[config.mk]
export PLATFORM = asap7
export DESIGN_NAME = instr_decode_pipe
export DESIGN_NICKNAME = d
export VERILOG_FILES = /design/src/rtl/instr_decode_pipe.sv
export SDC_FILE = /design/constraint.sdc
export NUM_CORES = 1
export LEC_CHECK = 0
export ABC_AREA = 1
export BUFFER_PORTS_ARGS = -buffer_cell BUFx4_ASAP7_75t_R
export CAP_MARGIN = 20
export CORE_MARGIN = 1.5
export CORE_UTILIZATION = 55
export CORNER = TC
export DETAILED_ROUTE_END_ITERATION = 16
export PLACE_DENSITY_LB_ADDON = 0.25
export SYNTH_ARGS = -nofsm -noshare
export SYNTH_HDL_FRONTEND = slang
export SYNTH_SLANG_ARGS = --single-unit
[constraint.sdc]
# times in ps, capacitances in fF
create_clock -name clk -period 884 [get_ports clk]
set_clock_uncertainty 10 [all_clocks]
set_input_delay 176.8 -clock clk [delete_from_list [all_inputs] [get_ports clk]]
set_output_delay 176.8 -clock clk [all_outputs]
set_load 2 [all_outputs]
[src/rtl/instr_decode_pipe.sv]
// D-stage instruction decoder with a parametrised E/M/W... pipeline of
// type, destination and Tnew, plus the RAW-hazard stall request for D.
module instr_decode_pipe #(
    parameter int STAGES = 3,
    parameter int TYPE_W = 6
) (
    input  logic                     clk,
    input  logic                     reset,
    input  logic [31:0]              Instr_D,
    input  logic                     valid_D,
    output logic [TYPE_W-1:0]        Type_D,
    output logic                     stall,
    output logic [STAGES*TYPE_W-1:0] type_pipe,
    output logic [STAGES*5-1:0]      dst_pipe,
    output logic [STAGES*2-1:0]      tnew_pipe,
    output logic [STAGES-1:0]        valid_pipe
);

    typedef enum logic [5:0] {
        IT_NOP   = 6'd0,  IT_ADDU  = 6'd1,  IT_SUBU = 6'd2,  IT_ORI  = 6'd3,
        IT_LW    = 6'd4,  IT_SW    = 6'd5,  IT_BEQ  = 6'd6,  IT_LUI  = 6'd7,
        IT_J     = 6'd8,  IT_JAL   = 6'd9,  IT_JR   = 6'd10, IT_SLL  = 6'd11,
        IT_ADDIU = 6'd12, IT_BNE   = 6'd13, IT_SLT  = 6'd14, IT_JALR = 6'd15,
        IT_ERR   = 6'd63
    } itype_e;

    logic [5:0] opcode, funct;
    logic [4:0] rs, rt, rd;
    logic       unused_shamt;

    assign opcode       = Instr_D[31:26];
    assign rs           = Instr_D[25:21];
    assign rt           = Instr_D[20:16];
    assign rd           = Instr_D[15:11];
    assign funct        = Instr_D[5:0];
    assign unused_shamt = ^Instr_D[10:6];

    itype_e     itype;
    logic [4:0] dst_d;
    logic [1:0] tnew_d, tuse_rs, tuse_rt;

    // NOTE: every always_comb output gets a default first, so no path leaves it unassigned and no latch is inferred.
    always_comb begin
        itype = IT_ERR;
        case (opcode)
            6'b000000: begin
                case (funct)
                    6'b100001: itype = IT_ADDU;
                    6'b100011: itype = IT_SUBU;
                    6'b001000: itype = IT_JR;
                    6'b000000: itype = IT_SLL;
                    6'b101010: itype = IT_SLT;
                    6'b001001: itype = IT_JALR;
                    default:   itype = IT_ERR;
                endcase
            end
            6'b001101: itype = IT_ORI;
            6'b100011: itype = IT_LW;
            6'b101011: itype = IT_SW;
            6'b000100: itype = IT_BEQ;
            6'b001111: itype = IT_LUI;
            6'b000010: itype = IT_J;
            6'b000011: itype = IT_JAL;
            6'b001001: itype = IT_ADDIU;
            6'b000101: itype = IT_BNE;
            default:   itype = IT_ERR;
        endcase
    end

    // Tuse of 3 can never be exceeded by a 2-bit Tnew, so it means "no stall".
    always_comb begin
        dst_d   = 5'd0;
        tnew_d  = 2'd0;
        tuse_rs = 2'd3;
        tuse_rt = 2'd3;
        case (itype)
            IT_ADDU, IT_SUBU, IT_SLT: begin
                dst_d = rd; tnew_d = 2'd1; tuse_rs = 2'd1; tuse_rt = 2'd1;
            end
            IT_SLL:   begin dst_d = rd; tnew_d = 2'd1; tuse_rt = 2'd1; end
            IT_JALR:  begin dst_d = rd; tuse_rs = 2'd0; end
            IT_JR:    tuse_rs = 2'd0;
            IT_ORI, IT_ADDIU: begin dst_d = rt; tnew_d = 2'd1; tuse_rs = 2'd1; end
            IT_LW:    begin dst_d = rt; tnew_d = 2'd2; tuse_rs = 2'd1; end
            IT_LUI:   begin dst_d = rt; tnew_d = 2'd1; end
            IT_SW:    begin tuse_rs = 2'd1; tuse_rt = 2'd2; end
            IT_BEQ, IT_BNE: begin tuse_rs = 2'd0; tuse_rt = 2'd0; end
            IT_JAL:   dst_d = 5'd31;
            default:  dst_d = 5'd0;
        endcase
    end

    assign Type_D = TYPE_W'(itype);

    logic [TYPE_W-1:0] type_q [STAGES];
    logic [4:0]        dst_q  [STAGES];
    logic [1:0]        tnew_q [STAGES];
    logic [STAGES-1:0] valid_q;

    // Any in-flight producer whose result is not ready by the consumer's use point stalls D.
    always_comb begin
        stall = 1'b0;
        for (int s = 0; s < STAGES; s++) begin
            if (valid_q[s] && dst_q[s] != 5'd0 &&
                ((dst_q[s] == rs && tnew_q[s] > tuse_rs) ||
                 (dst_q[s] == rt && tnew_q[s] > tuse_rt)))
                stall = 1'b1;
        end
        stall = stall & valid_D;
    end

    // NOTE: sequential state uses non-blocking assignments so every stage reads its neighbour's pre-edge value.
    always_ff @(posedge clk) begin
        if (reset) begin
            for (int s = 0; s < STAGES; s++) begin
                type_q[s] <= '0;
                dst_q[s]  <= '0;
                tnew_q[s] <= '0;
            end
            valid_q <= '0;
        end else begin
            if (stall || !valid_D) begin
                type_q[0]  <= '0;
                dst_q[0]   <= '0;
                tnew_q[0]  <= '0;
                valid_q[0] <= 1'b0;
            end else begin
                type_q[0]  <= Type_D;
                dst_q[0]   <= dst_d;
                tnew_q[0]  <= tnew_d;
                valid_q[0] <= 1'b1;
            end
            for (int s = 1; s < STAGES; s++) begin
                type_q[s]  <= type_q[s-1];
                dst_q[s]   <= dst_q[s-1];
                tnew_q[s]  <= (tnew_q[s-1] == 2'd0) ? 2'd0 : tnew_q[s-1] - 2'd1;
                valid_q[s] <= valid_q[s-1];
            end
        end
    end

    always_comb begin
        type_pipe = '0;
        dst_pipe  = '0;
        tnew_pipe = '0;
        for (int s = 0; s < STAGES; s++) begin
            type_pipe[s*TYPE_W +: TYPE_W] = type_q[s];
            dst_pipe[s*5 +: 5]            = dst_q[s];
            tnew_pipe[s*2 +: 2]           = tnew_q[s];
        end
    end

    assign valid_pipe = valid_q;

endmodule

== After elaboration in Yosys (flattened, before gate mapping) ==
Memories as Yosys holds them, arrays and structs flattened.
Index checks and enable logic that the tools add are counted.
Word-level totals
  flip-flop bits (word level): 3
  memory bits (writable): 39
  input port bits: 35
  word-level logic and storage cells: 122
  memories: 3
Operators by class
  add/subtract/negate cells: 2
  order comparisons: 6
  equal/unequal tests: 34
  multiplexer cells: 32
  bitwise gates (word level): 13
  reductions and logical operators: 31
Memories
  type_q: depth 3, bits a word 6, read ports 3, clocked after Yosys merged registers in 0, write ports 3, line 95  | logic [TYPE_W-1:0] type_q [STAGES];
  dst_q: depth 3, bits a word 5, read ports 3, clocked after Yosys merged registers in 0, write ports 3, line 96  | logic [4:0] dst_q [STAGES];
  tnew_q: depth 3, bits a word 2, read ports 3, clocked after Yosys merged registers in 0, write ports 3, line 97  | logic [1:0] tnew_q [STAGES];
Operators with widths (number)
  $eq 6x4->1 const B: 12
  $pmux 6 s10: 1
  $eq 6x3->1 const B: 6
  $pmux 6 s6: 1
  $eq 5x5->1: 6
  $eq 6x6->1 const B: 5
  $eq 6x2->1 const B: 4
  $mux 6: 4
  $mux 5: 4
  $pmux 5 s3: 1
  $reduce_bool 5->1: 3
  $reduce_or 7->1: 2
  $gt 2x2->1: 6
  $logic_and 1x1->1: 12
  $logic_not 6->1: 2
  $mux 1: 12
  $mux 2: 6
  $or 1x1->1: 12
  $reduce_or 4->1: 3
  $pmux 2 s2: 2
  $eq 6x1->1 const B: 1
  $pmux 2 s3: 1
  $reduce_or 5->1: 1
  $logic_not 2->1: 2
  5 further kinds: 9

== Logic depth before layout (Yosys ltp) ==
Gate-level depths: netlist of the first run.
  depth after elaboration: 20
  mapped depth: 18
  gate-level depth less buffers: 18

== Worst setup path before layout of the first run ==
Ideal clock, no wire load.
  kind: in2out
  start point: input port Instr_D[29]
  end point: output port stall
  arrival: 487.4 ps
  required time: 697.2 ps
  slack: 209.8 ps
  stages on the path: 14
  buffers on the path: 1
  cell sequence: BUFx6f NOR2x2 NAND2x2 NOR2x2 NOR2x1 NAND2x2 OAI21x1 NAND3x1 NOR2x1 AOI21x1 NAND2x1 OA21x2 OAI21x1 AOI21x1
On the way
  longest elaborated chain between the ends: 13
  elaborated cells on any way between the ends: 51
  classes of those cells: order compare (6); eq/ne (21); mux (6); bitwise (1); reduce/logical (17)
Ends and longest elaborated chain
  start, declared: line 9  | input logic [31:0] Instr_D,
  $eq 6x3->1 (tied with other cells): line 45  | case (opcode)
  $pmux 6 s10 (*): line 45
  via Type_D[3]: line 11  | output logic [TYPE_W-1:0] Type_D,
  $eq 6x3->1 (tied with other cells): line 76  | case (itype)
  $reduce_or 7->1 (no source line) (tied with other cells)
  $pmux 2 s2 or $pmux 2 s3 (tied branches): line 76
  $gt 2x2->1, on equally long branches: line 105, 106
  $logic_and 1x1->1, on equally long branches: line 105, 106
  $logic_or 1x1->1: line 105  | ((dst_q[s] == rs && tnew_q[s] > tuse_rs) ||
  $logic_and 1x1->1: line 104  | if (valid_q[s] && dst_q[s] != 5'd0 &&
  $mux 1 (2 in series): line 104
  $mux 1 (*): line 104
  $and 1x1->1 (*): line 109  | stall = stall & valid_D;
  end, declared: line 12  | output logic stall,
The timed path passes the listed nets; every way through them passes the cells marked *.

== Worst setup path after layout of the first run ==
  start point: input port Instr_D[30]
  end point: output port stall
On the way
  longest elaborated chain between the ends: 13
  elaborated cells on any way between the ends: 51
  classes of those cells: order compare (6); eq/ne (21); mux (6); bitwise (1); reduce/logical (17)
Ends and longest elaborated chain (line)
  $eq 6x3->1 (tied with other cells): 45
  $pmux 6 s10 (*): 45
  $eq 6x3->1 (tied with other cells): 76
  $reduce_or 7->1 (no source line) (tied with other cells)
  $pmux 2 s2 or $pmux 2 s3 (tied branches): 76
  $gt 2x2->1, on equally long branches: 105, 106
  $logic_and 1x1->1, on equally long branches: 105, 106
  $logic_or 1x1->1: 105
  $logic_and 1x1->1: 104
  $mux 1 (2 in series): 104
  $mux 1 (*): 104
  $and 1x1->1 (*): 109
Mark *: on every way between the ends. The rest lies on a longest branch, timed or not.

==> summary by stage, run 1 <==
Finish
The fraction of layout cells with a size suffix above 1 is 30.2%. The number of fill cells in the layout is 407. In the final layout, flip-flops and latches occupy 11.4 um2. At the end of the flow, the number of nets in the layout was 478. The area growth from synthesis to layout is 23.0%. The number of antenna cells inserted is 0. In the final layout, the multi-input gates occupy approximately 27 um2. The summed area of non-filler cells in the final layout is roughly 53 um2.

Timing
The worst hold slack after final layout is between 30 and 40 ps. The number of slew-limit violations in the final report is 0. Timing would allow up to ~1.3 GHz. Once routing completed, OpenROAD measured the worst setup slack at 123 ps. Adding up every negative setup slack in the final design gives 0 ps. The worst-margin pin slew is 91.5 ps. After layout, the worst path uses 86.1% of the clock period. For the finished layout, the period the worst path requires is 761 ps.

The number of endpoints failing setup at the final stage is 0. The number of hold-slack violations in the final timing report is 0. The normalized max-slew margin is 71.4%. Setup repair after global routing left no endpoint under its margin.

Drt
The via count of the routed design is between 3000 and 4000. The total length of routed M4 wires is 58 um. The remaining design rule violation count is 0. After the first detailed-routing iteration, the DRC count stood at 58. The total detailed-routing wirelength is 798 um.

In this run the remaining antenna-violating nets after routing total 0. The average wire per standard cell is 1.57 um. Wire segments on M3 add up to roughly 410 um in the final route. The routed length on M2 is approximately 280 um.

The number of iterations in the first detailed-routing pass is 2. The vias per cell is 6.10.

Clock network
Clock tree synthesis inserted a total of 5 buffers. The clock tree root buffer cell is BUFx2_ASAP7_75t_R. The number of hold buffers added after CTS was 0.

The number of gates resized after CTS was 0. At the later pin of the worst-skew pair, clock insertion delay measures ~53 ps. The level count of the clock H-tree is 2. The clock-pin slew on the worst setup and hold paths is 35 ps. The clock net in this run drives a total of 39 sinks.

The buffer count from post-CTS setup fixing is 0. No sink is reached through more buffers than the 2 on the longest clock path. TritonCTS built the clock tree.

Placed design
The placed instances occupy a cell area of between 50 and 60 um2. The number of buffer cells added on primary ports is 78. Summed over all nets, the half-perimeter wirelength after detailed placement is 713 um. Routability-driven placement finished with a final weighted congestion of 0.562.

The pre-CTS setup slack is 121 ps.

Worst hold path
The cell depth of the worst hold path is 1. The path class of the tightest hold or removal check is reg2reg.

Die
In this run the standard cell core region covers 76.0 um2. The floorplan step set the die height to 11.8 um. The die covers 140 um2. The I/O pin count is 84. The number of rows created at floorplan is 32. In this run the horizontal extent of the chip is 11.8 um. Once the floorplan was initialized, standard cells occupied 56.6% of the core.

Yosys
The synthesized design spends more area on one cell type than any other, namely DFFHQNx1_ASAP7_75t_R. The top flip-flop cell by instance count after synthesis is DFFHQNx1_ASAP7_75t_R. For this run, the number of Yosys warnings is 1. The share of the synthesized area in the top cell type is 26.4%. The cell with the most instances after synthesis is INVx1_ASAP7_75t_R. By area the synthesized netlist is led by DFFHQNx1_ASAP7_75t_R (26%), NOR2x1_ASAP7_75t_R (12%), INVx1_ASAP7_75t_R (7.7%). The post-synthesis area per instance is ~0.12 um2. The total nets after synthesis is roughly 400.

The fraction of registers with async set/reset is 0%. In this run, synthesis produced a sequential element count of 39. The portion of the post-synthesis area used by sequential elements is 26.4%. Synthesis instantiated 31 different standard cells from the library. The area of the mapped netlist is 43.1 um2. By count the netlist is led by INVx1_ASAP7_75t_R (76), NOR2x1_ASAP7_75t_R (61), DFFHQNx1_ASAP7_75t_R (39). In the synthesized netlist, the number of instances is 370.

GRT
The pin count of the biggest net entering global routing is 25. The first-pass GRT wire length is 1.30 mm. Across every metal layer, demand over resource in global routing totals slightly above 7%. The via count of the first global-routing pass is about 3000.

The total overflow left after global routing is 0.

Worst setup path
The data required time of the critical path is 697 ps. For the worst setup path, the data arrival time is ~570 ps. The launching element of the worst setup path is Instr_D[30].

The number of cells traversed by the worst register-to-register path is 12. STA classifies the critical path endpoint as a primary output. The source of the worst register-to-register timing path is dst_q[0][5]$_SDFF_PN0_. The largest fanout of any net on the critical path is 12.

For flop-to-flop paths, the worst setup slack is 534 ps. Following the worst setup path forward leads to its endpoint at stall. The endpoint identified for the worst register-to-register timing path is type_q[0][3]$_SDFF_PN0_. The critical path is of the in2out type.

The element type at the critical path start is an input pin.

Power
The leakage power summed over all cells is 48.7 nW. The completed layout was analyzed and its total power is 125 uW. The power per unit of standard cell area is 2370 nW/um2.

The worst-case IR drop observed on VDD is 0.000682 V.

Flow run
The max-capacitance violation count is 0.

Run status
The flow ran to the end, and the final reports show no timing, DRC or antenna violations.
-- critical path, cell delays in order --
cell and delay (ps):
BUFx4_ASAP7_75t_R 25, NOR2x2_ASAP7_75t_R 37, INVx1_ASAP7_75t_R 33, NOR2x2_ASAP7_75t_R 29, NOR2x1_ASAP7_75t_R 23, NAND2x2_ASAP7_75t_R 23, OAI21x1_ASAP7_75t_R 27, NAND3x1_ASAP7_75t_R 39
NOR2x1_ASAP7_75t_R 19, AOI21x1_ASAP7_75t_R 20, NAND2x1_ASAP7_75t_R 20, OA21x2_ASAP7_75t_R 28, OAI21x1_ASAP7_75t_R 24, AOI21x1_ASAP7_75t_R 17, BUFx4_ASAP7_75t_R 30
-- power by group --
group / internal (mW) / switching (mW) / total [mW]
clock network: 0.0228 / 0.0170 / 0.0398
logic: 0.0133 / 0.0180 / 0.0313
registers: 0.0532 / 0.000977 / 0.0542
-- layout make-up --
type                    instances  share of cell area [%]
clock buffers                   8                    2.04
inverters                      77                    6.55
multi-input cells             242                    51.4
flip-flops and latches         39                    21.5
well taps                      64                    3.52
repair buffers                 78                    15.0
-- metal layers --
layer | share of wire [%] | track usage (%)
M3 | 51 | 15.8
M6 | 0 | 0
M7 | 0 | 0
M2 | 34 | 13.9
M5 | 6.9 | 2.92
M4 | 7.3 | 1.68
-- how the worst min path moves through the flow --
stage                                  start                  endpoint
finish               type_q[0][3]$_SDFF_PN0_   type_q[0][9]$_SDFF_PN0_
global route         type_q[0][3]$_SDFF_PN0_   type_q[0][9]$_SDFF_PN0_
CTS                  type_q[0][3]$_SDFF_PN0_   type_q[0][9]$_SDFF_PN0_
detailed placement   type_q[0][3]$_SDFF_PN0_   type_q[0][9]$_SDFF_PN0_
global placement    type_q[0][11]$_SDFF_PN0_  type_q[0][16]$_SDFF_PN0_
floorplan            type_q[0][0]$_SDFF_PN0_   type_q[0][6]$_SDFF_PN0_
-- flip-flops by register name (all words and copies together) (netlist names) --
register / cells
type_q: 15
valid_pipe: 3
dst_q: 15
tnew_q: 6
-- metrics by stage --
stage | std cells | util (%)
6_report | 508 | 69.6
5_1_grt | 508 | 69.6
4_1_cts | 508 | 69.6
3_5_place_dp | 500 | 68.2
3_3_place_gp | 500 | 68.2
2_1_floorplan | 370 | -
-- logic make-up after synthesis --
family                 Yosys count  share of synthesized area [%]
XOR/XNOR                        15                           5.59
AND/OR/NAND/NOR                169                           41.7
AO/OA/AOI/OAI                   58                           15.9
flip-flops                      39                           26.4
buffers and inverters           89                           10.4
-- layout by cell type, fill, tap and decap left out, drive strengths merged, types with 6 or more instances in the layout --
cell / instances
BUF: 86
INV: 77
NOR2: 67
NAND2: 42
DFFHQN: 39
NAND3: 18
AOI21: 17
NOR3: 13
OAI21: 13
XOR2: 12
AND3: 11
AND2: 10
OA211: 7
AO21: 6
Note: power is estimated with default switching activity, not from simulation.
==> run 2: changes to the inputs <==
- CTS_BUF_LIST: default -> BUFx16f_ASAP7_75t_R
==> run 2 against run 1 <==
  * Sequential cell count stayed put
  * Worst hold slack better by 3.0 ps
  * Clock power is 72% higher
  * Setup slack better by 0.74 ps
==> summary by stage, run 2 (synthesis gave the netlist of run 1 again) <==
Drt
The residual antenna-violating net count after detailed routing came to 0 (unchanged). The average wire per standard cell is 1.59 um (+1.4%). The total detailed-routing wirelength is 809 um (+1.4%). The remaining design rule violation count is 0 (unchanged). The number of iterations in the first detailed-routing pass was 2 (unchanged). The via count of the routed design was 3095 (-0.065%). The vias per cell is 6.09 (about the same).

The initial DRC count is 69 (+19%).

Placed design
The total half-perimeter wirelength after legalization and detailed placement is 713 um (unchanged). The placed instance count is 500 (unchanged). The pre-CTS setup slack came to 121 ps (unchanged). The number of buffer cells added on primary ports came to 78 (unchanged). The final estimated routing congestion in global placement was 0.562 (unchanged).

Worst setup path
The signal on the critical path passes through BUFx4 -> NOR2x2 -> INVx1 -> NOR2x2 -> NOR2x1 -> NAND2x2 -> OAI21x1 -> NAND3x1 -> NOR2x1 -> AOI21x1 -> NAND2x1 -> OA21x2 -> OAI21x1 -> AOI21x1 -> BUFx4. The largest stage delay on the critical path is 39 ps (about the same). The data required time of the critical path is 697 ps (about the same).

The number of cells traversed by the worst register-to-register path is 12 (unchanged). The critical path's top delay family is simple AND/OR/NAND/NOR gates. The critical path is of the in2out type. In this run the critical register-to-register path is captured at type_q[0][3]$_SDFF_PN0_. The largest fanout of any net on the critical path is 12 (unchanged). The reg-to-reg setup timing slack is 533 ps (about the same). The slowest stage cell on the critical path is NAND3x1_ASAP7_75t_R. The startpoint identified for the worst register-to-register timing path is dst_q[0][5]$_SDFF_PN0_. The data arrival at the endpoint of the critical path is 574 ps (about the same). The endpoint type of the worst setup path is a primary output.

The number of buffers and inverters on the critical path is 3 (unchanged). The element type at the critical path start is an input pin.

Die
The die area is 140 um2 (unchanged). The area inside the core boundary is 76.0 um2 (unchanged). The horizontal die dimension is 11.8 um (unchanged).

The overall die height came to 11.8 um (unchanged). The starting density of the core is 56.6% (unchanged). The I/O pin count came to 84 (unchanged). The number of rows created at floorplan is 32 (unchanged).

Finish
The largest registers in the layout are dst_q x15, type_q x15, tnew_q x6. The number of antenna cells inserted is 0 (unchanged). The number of fill cells in the layout is 401 (-1.5%). The multi-input gate area in the final layout is 27.2 um2 (unchanged). The area overhead of the layout relative to synthesis is 25.2%. The number of nets in the finished design is 478 (unchanged). In the layout the commonest cells are BUFx4_ASAP7_75t_R (78), INVx1_ASAP7_75t_R (77), NOR2x1_ASAP7_75t_R (61), DFFHQNx1_ASAP7_75t_R (39), NAND2x1_ASAP7_75t_R (38). The area taken by flip-flops and latches is 11.4 um2 (unchanged). The number of cells in the finished layout apart from fillers is 508 (unchanged).

The most frequent standard cell in the layout excluding fill and tap cells is BUFx4_ASAP7_75t_R. The fraction of layout cells with a size suffix above 1 is 30.0% (-0.23 points).

Clock network
The number of cells upsized or downsized after cts is 0 (unchanged). The number of hold-repair buffers added at the cts stage is 0 (unchanged). The number of buffers created by CTS is 5 (unchanged). The number of sinks handled by clock tree synthesis is 39 (unchanged). TritonCTS built the clock tree. The insertion delay to the later sink of the worst-skew pair is 40 ps (-13 ps).

The clock tree root buffer cell is BUFx16f_ASAP7_75t_R. The clock-pin slew on the worst setup and hold paths was 10 ps (-25 ps). The maximum number of buffers from clock root to sink is 2 (unchanged). The level count of the clock H-tree is 2 (unchanged). The buffer count from post-CTS setup fixing was 0 (unchanged).

Timing
The worst-margin pin slew is 91.1 ps (-0.407 ps). The number of endpoints failing setup at the final stage is 0 (unchanged). The number of hold-slack violations in the final timing report was 0 (unchanged). Setup repair after global routing left no endpoint under its margin. The normalized max-slew margin is 71.5% (+0.13 points). The number of slew-limit violations in the final report is 0 (unchanged). The setup TNS is 0 ps (unchanged).

The worst setup margin came to 123 ps (+0.741 ps). The post-route fraction of the period consumed by the critical path is 86.1% (about the same). The maximum operating frequency is 1.31 GHz (about the same). The time the worst path needs with I/O delays and setup is 761 ps (-0.741 ps).

Power
The power per unit of standard cell area is 2880 nW/um2 (+22%). The leakage power summed over all cells is 50.4 nW (+3.5%). The highest ir drop seen on vdd is 0.00104 V (+52%).

GRT
The aggregate global-route resource usage is 7.23% (+0.13 points). The first-pass GRT wire length is 1.32 mm (+1.1%). The remaining global-route overflow is 0 (unchanged). The pin count of the biggest net entering global routing is 25 (unchanged). The via count of the first global-routing pass is 3033 (-0.39%).

Run status
The run finished with clean final reports.

Worst hold path
The path with the worst hold slack has its endpoint at type_q[0][9]$_SDFF_PN0_. The worst hold path startpoint is type_q[0][3]$_SDFF_PN0_. The cell depth of the worst hold path came to 1 (unchanged).

The type of the most critical hold path is reg2reg.

Flow run
The max-capacitance violation count is 0 (unchanged).
[run 2: changes by cell type in the layout (fill, tap and decap cells not counted)]
cell                 before  now
BUFx10_ASAP7_75t_R        1    0
INVx1_ASAP7_75t_R        76   77
INVx2_ASAP7_75t_R         0    1
BUFx16f_ASAP7_75t_R       0    6
BUFx24_ASAP7_75t_R        1    0
BUFx2_ASAP7_75t_R         6    0
[run 2: where the power goes]
| group | leakage [nW] | internal, mW | total (mW) | switching [mW] |
|---|---|---|---|---|
| Sequential | 8.63 | 0.0544 | 0.0554 | 0.000982 |
| Combinational | 38.6 | 0.0133 | 0.0313 | 0.0180 |
| Clock | 3.15 | 0.0472 | 0.0686 | 0.0214 |
[run 2: worst max-delay path by stage]
stage             to  depth (start not counted)         from
4_1_cts        stall                         15  Instr_D[30]
6_report       stall                         15  Instr_D[30]
5_1_grt        stall                         15  Instr_D[30]
3_3_place_gp   stall                         15  Instr_D[30]
2_1_floorplan  stall                         14  Instr_D[29]
3_5_place_dp   stall                         15  Instr_D[30]
[run 2: cell type report]
class                           instances  area share [%]
Multi-Input combinational cell        242            50.5
Sequential cell                        39            21.1
Timing Repair Buffer                   78            14.8
Inverter                               77            6.44
Clock buffer                            6            3.57
Tap cell                               64            3.46
Clock inverter                          2           0.189
[run 2: metrics by stage]
stage	utilization [%]	power (mW)	hold slack, ps	instance area (um2)
floorplan	-	0.0784	42.6	43.1
global placement	68.2	0.0877	43.8	51.9
detailed placement	68.2	0.0880	43.9	51.9
CTS	70.9	0.156	43.1	53.9
global route	70.9	0.159	45.5	53.9
finish	70.9	0.155	42.7	53.9
[run 2: routing by layer]
| layer | up-vias | global-route usage (%) | wire (um) |
|---|---|---|---|
| M1 | 1310 | - | - |
| M2 | 1561 | 14.1 | 277 |
| M3 | 169 | 16.0 | 411 |
| M4 | 55 | 1.74 | 62 |
| M5 | 0 | 3.10 | 57 |
| M6 | 0 | 0 | 0 |
| M7 | - | 0 | 0 |
[run 2: worst reg2reg max path, stage by stage (launching register included)]
cell and delay [ps]:
DFFHQNx1_ASAP7_75t_R 75, NOR2x1_ASAP7_75t_R 23, AO21x1_ASAP7_75t_R 24, OR5x1_ASAP7_75t_R 44, NOR2x1_ASAP7_75t_R 12, INVx1_ASAP7_75t_R 11, AOI21x1_ASAP7_75t_R 14, NAND2x1_ASAP7_75t_R 12
AOI21x1_ASAP7_75t_R 18, NOR2x2_ASAP7_75t_R 18, NAND3x2_ASAP7_75t_R 46, INVx8_ASAP7_75t_R 16, AND2x2_ASAP7_75t_R 22
==> run 3: changes to the inputs <==
- PLACE_DENSITY: default -> 0.83
- PLACE_DENSITY_LB_ADDON: 0.25 -> default
==> run 3 against run 2 <==
  * Combinational power about the same
  * Core utilization is 0.31 points lower
  * Sequential cell count is the same
  * Global-route usage is essentially flat
  * Sequential share of layout area rose by 0.092 points
  * Power fell by 4.9%
  * Worst hold slack hardly changed
  * Largest power group unchanged
  * Critical endpoint unchanged
  * Cell area down 0.43%
  * Die area unchanged
  * First-iteration DRC count is 12% lower
  * Sequential power barely moved
  * Clock power decreased by 11%
==> summary by stage, run 3 (synthesis gave the netlist of run 1 again) <==
Worst setup path
The largest stage delay on the critical path is 40 ps (about the same). The number of buffers and inverters on the critical path was 3 (unchanged). The largest fanout of any net on the critical path came to 12 (unchanged). The data arrival at the endpoint of the critical path is 576 ps (+2 ps).

The endpoint type of the worst setup path is a primary output. The largest individual stage delay along the critical path comes from the cell NAND3x1_ASAP7_75t_R. The cell family contributing the most delay on the critical path is simple AND/OR/NAND/NOR gates. The data required time of the critical path came to 697 ps (about the same). The worst setup path is of the in2out kind. The signal on the critical path passes through BUFx4 -> NOR2x2 -> INVx1 -> NOR2x2 -> NOR2x1 -> NAND2x2 -> OAI21x1 -> NAND3x1 -> NOR2x1 -> AOI21x1 -> NAND2x1 -> OA21x2 -> OAI21x1 -> AOI21x1 -> BUFx4. STA classifies the critical path startpoint as an input pin.

Clock network
The number of hold-repair buffers added at the cts stage is 0 (unchanged). The number of buffers created by CTS is 5 (unchanged). The clock tree root buffer cell is BUFx16f_ASAP7_75t_R.

The maximum number of buffers from clock root to sink came to 2 (unchanged). The level count of the clock H-tree is 2 (unchanged). The insertion delay to the later sink of the worst-skew pair is 40 ps (about the same). The number of cells upsized or downsized after cts is 0 (unchanged). The clock-pin slew on the worst setup and hold paths was 10 ps (about the same). The CTS tree is built. The number of sinks handled by clock tree synthesis came to 39 (unchanged). The buffer count from post-CTS setup fixing is 0 (unchanged).

Timing
The time the worst path needs with I/O delays and setup was 763 ps (+2.32 ps). The normalized max-slew margin was 71.7% (+0.16 points). The post-route fraction of the period consumed by the critical path is 86.3% (+0.26 points).

The maximum operating frequency came to 1.31 GHz (-0.30%). The number of hold-slack violations in the final timing report is 0 (unchanged). The worst-margin pin slew is 90.6 ps (-0.514 ps). Setup repair after global routing left no endpoint under its margin. The number of endpoints failing setup at the final stage is 0 (unchanged). The setup TNS came to 0 ps (unchanged). The number of slew-limit violations in the final report is 0 (unchanged).

GRT
The via count of the first global-routing pass is 2995 (-1.3%). The pin count of the biggest net entering global routing came to 25 (unchanged). The first-pass GRT wire length is 1.31 mm (about the same). The aggregate global-route resource usage was 7.23% (about the same). The remaining global-route overflow is 0 (unchanged).

Run status
The flow ran to the end, and the final reports show no timing, DRC or antenna violations.

Drt
The average wire per standard cell is 1.56 um (-1.7%). The via count of the routed design was 3070 (-0.81%). The total detailed-routing wirelength is 795 um (-1.7%). The number of iterations in the first detailed-routing pass is 4 (+2).

The initial DRC count came to 61 (-12%). The vias per cell was 6.04 (-0.81%). The residual antenna-violating net count after detailed routing is 0 (unchanged). The remaining design rule violation count is 0 (unchanged).

Finish
The fraction of layout cells with a size suffix above 1 is 30.2% (+0.23 points). The number of cells in the finished layout apart from fillers is 508 (unchanged). The number of nets in the finished design is 478 (unchanged). The multi-input gate area in the final layout came to 27.2 um2 (unchanged). In the layout the commonest cells are BUFx4_ASAP7_75t_R (78), INVx1_ASAP7_75t_R (76), NOR2x1_ASAP7_75t_R (61), DFFHQNx1_ASAP7_75t_R (39), NAND2x1_ASAP7_75t_R (38). The final core utilization is 70.6% (-0.31 points). The number of fill cells in the layout is 410 (+2.2%). The most frequent standard cell in the layout excluding fill and tap cells is BUFx4_ASAP7_75t_R.

The summed area of non-filler cells in the final layout was 53.7 um2 (-0.43%). The area taken by flip-flops and latches is 11.4 um2 (unchanged). The number of antenna cells inserted is 0 (unchanged).

The area overhead of the layout relative to synthesis is 24.6%. In the final layout, the registers with the most flip-flops are dst_q x15, type_q x15, tnew_q x6.

Power
The power per unit of standard cell area came to 2750 nW/um2 (-4.5%). The highest ir drop seen on vdd is 0.00107 V (+2.6%). The total power is 148 uW (-4.9%).

The leakage power summed over all cells came to 50.0 nW (-0.81%).

Placed design
The placed instance count is 500 (unchanged). The cell area after placement is 51.9 um2 (unchanged). The total half-perimeter wirelength after legalization and detailed placement was 712 um (-0.18%). The number of buffer cells added on primary ports came to 78 (unchanged). The final estimated routing congestion in global placement is 0.565 (+0.55%).

Die
The die area was 140 um2 (unchanged). The horizontal die dimension came to 11.8 um (unchanged). The I/O pin count is 84 (unchanged). The number of rows created at floorplan was 32 (unchanged). The area inside the core boundary is 76.0 um2 (unchanged). The overall die height is 11.8 um (unchanged). The starting density of the core is 56.6% (unchanged).

Flow run
The max-capacitance violation count is 0 (unchanged).

Worst hold path
The type of the most critical hold path is reg2reg.
==> run 3: area by class of cell <==
| type | count | area share, % |
|---|---|---|
| Multi-Input combinational cell | 242 | 50.7 |
| Sequential cell | 39 | 21.2 |
| Timing Repair Buffer | 78 | 14.8 |
| Inverter | 77 | 6.47 |
| Tap cell | 64 | 3.48 |
| Clock buffer | 5 | 2.99 |
| Clock inverter | 3 | 0.353 |
==> run 3: path summary, 6_finish.rpt <==
path | slack (ps) | startpoint | cells past startpoint | end
min | 43 | type_q[0][1]$_SDFF_PN0_ | 1 | type_q[0][7]$_SDFF_PN0_
max | 121 | Instr_D[30] | 15 | stall
min reg2reg | 43 | type_q[0][1]$_SDFF_PN0_ | 1 | type_q[0][7]$_SDFF_PN0_
max reg2reg | 533 | dst_q[0][5]$_SDFF_PN0_ | 12 | type_q[0][3]$_SDFF_PN0_
==> run 3: worst reg2reg max path, stage by stage (launching register included) <==
cell and delay [ps]:
DFFHQNx1_ASAP7_75t_R 75, NOR2x1_ASAP7_75t_R 21, AO21x1_ASAP7_75t_R 25, OR5x1_ASAP7_75t_R 44, NOR2x1_ASAP7_75t_R 12, INVx1_ASAP7_75t_R 10
AOI21x1_ASAP7_75t_R 14, NAND2x1_ASAP7_75t_R 13, AOI21x1_ASAP7_75t_R 19, NOR2x2_ASAP7_75t_R 18, NAND3x2_ASAP7_75t_R 47, INVx8_ASAP7_75t_R 16
AND2x2_ASAP7_75t_R 22
==> run 3: per-stage QoR <==
stage               worst slack (ps)  hold slack [ps]
floorplan                        210             42.6
global placement                 125             44.0
detailed placement               121             43.9
CTS                              121             43.6
global route                     101             44.4
finish                           121             42.8
==> run 3: power by group <==
| group | switching [mW] | leakage (nW) | internal [mW] |
|---|---|---|---|
| combinational | 0.0179 | 38.6 | 0.0133 |
| sequential | 0.000972 | 8.63 | 0.0544 |
| clock | 0.0210 | 2.74 | 0.0400 |
| total | 0.0399 | 50.0 | 0.108 |
==> run 3: routing by layer <==
layer / routed length (um) / global-route usage, % / up-vias / part of all wire, %
M1: - / - / 1309 / -
M7: 0 / 0 / - / 0
M2: 284 / 14.7 / 1564 / 36
M4: 61 / 1.97 / 50 / 7.7
M3: 403 / 15.5 / 147 / 51
M5: 45 / 2.80 / 0 / 5.7
M6: 0 / 0 / 0 / 0
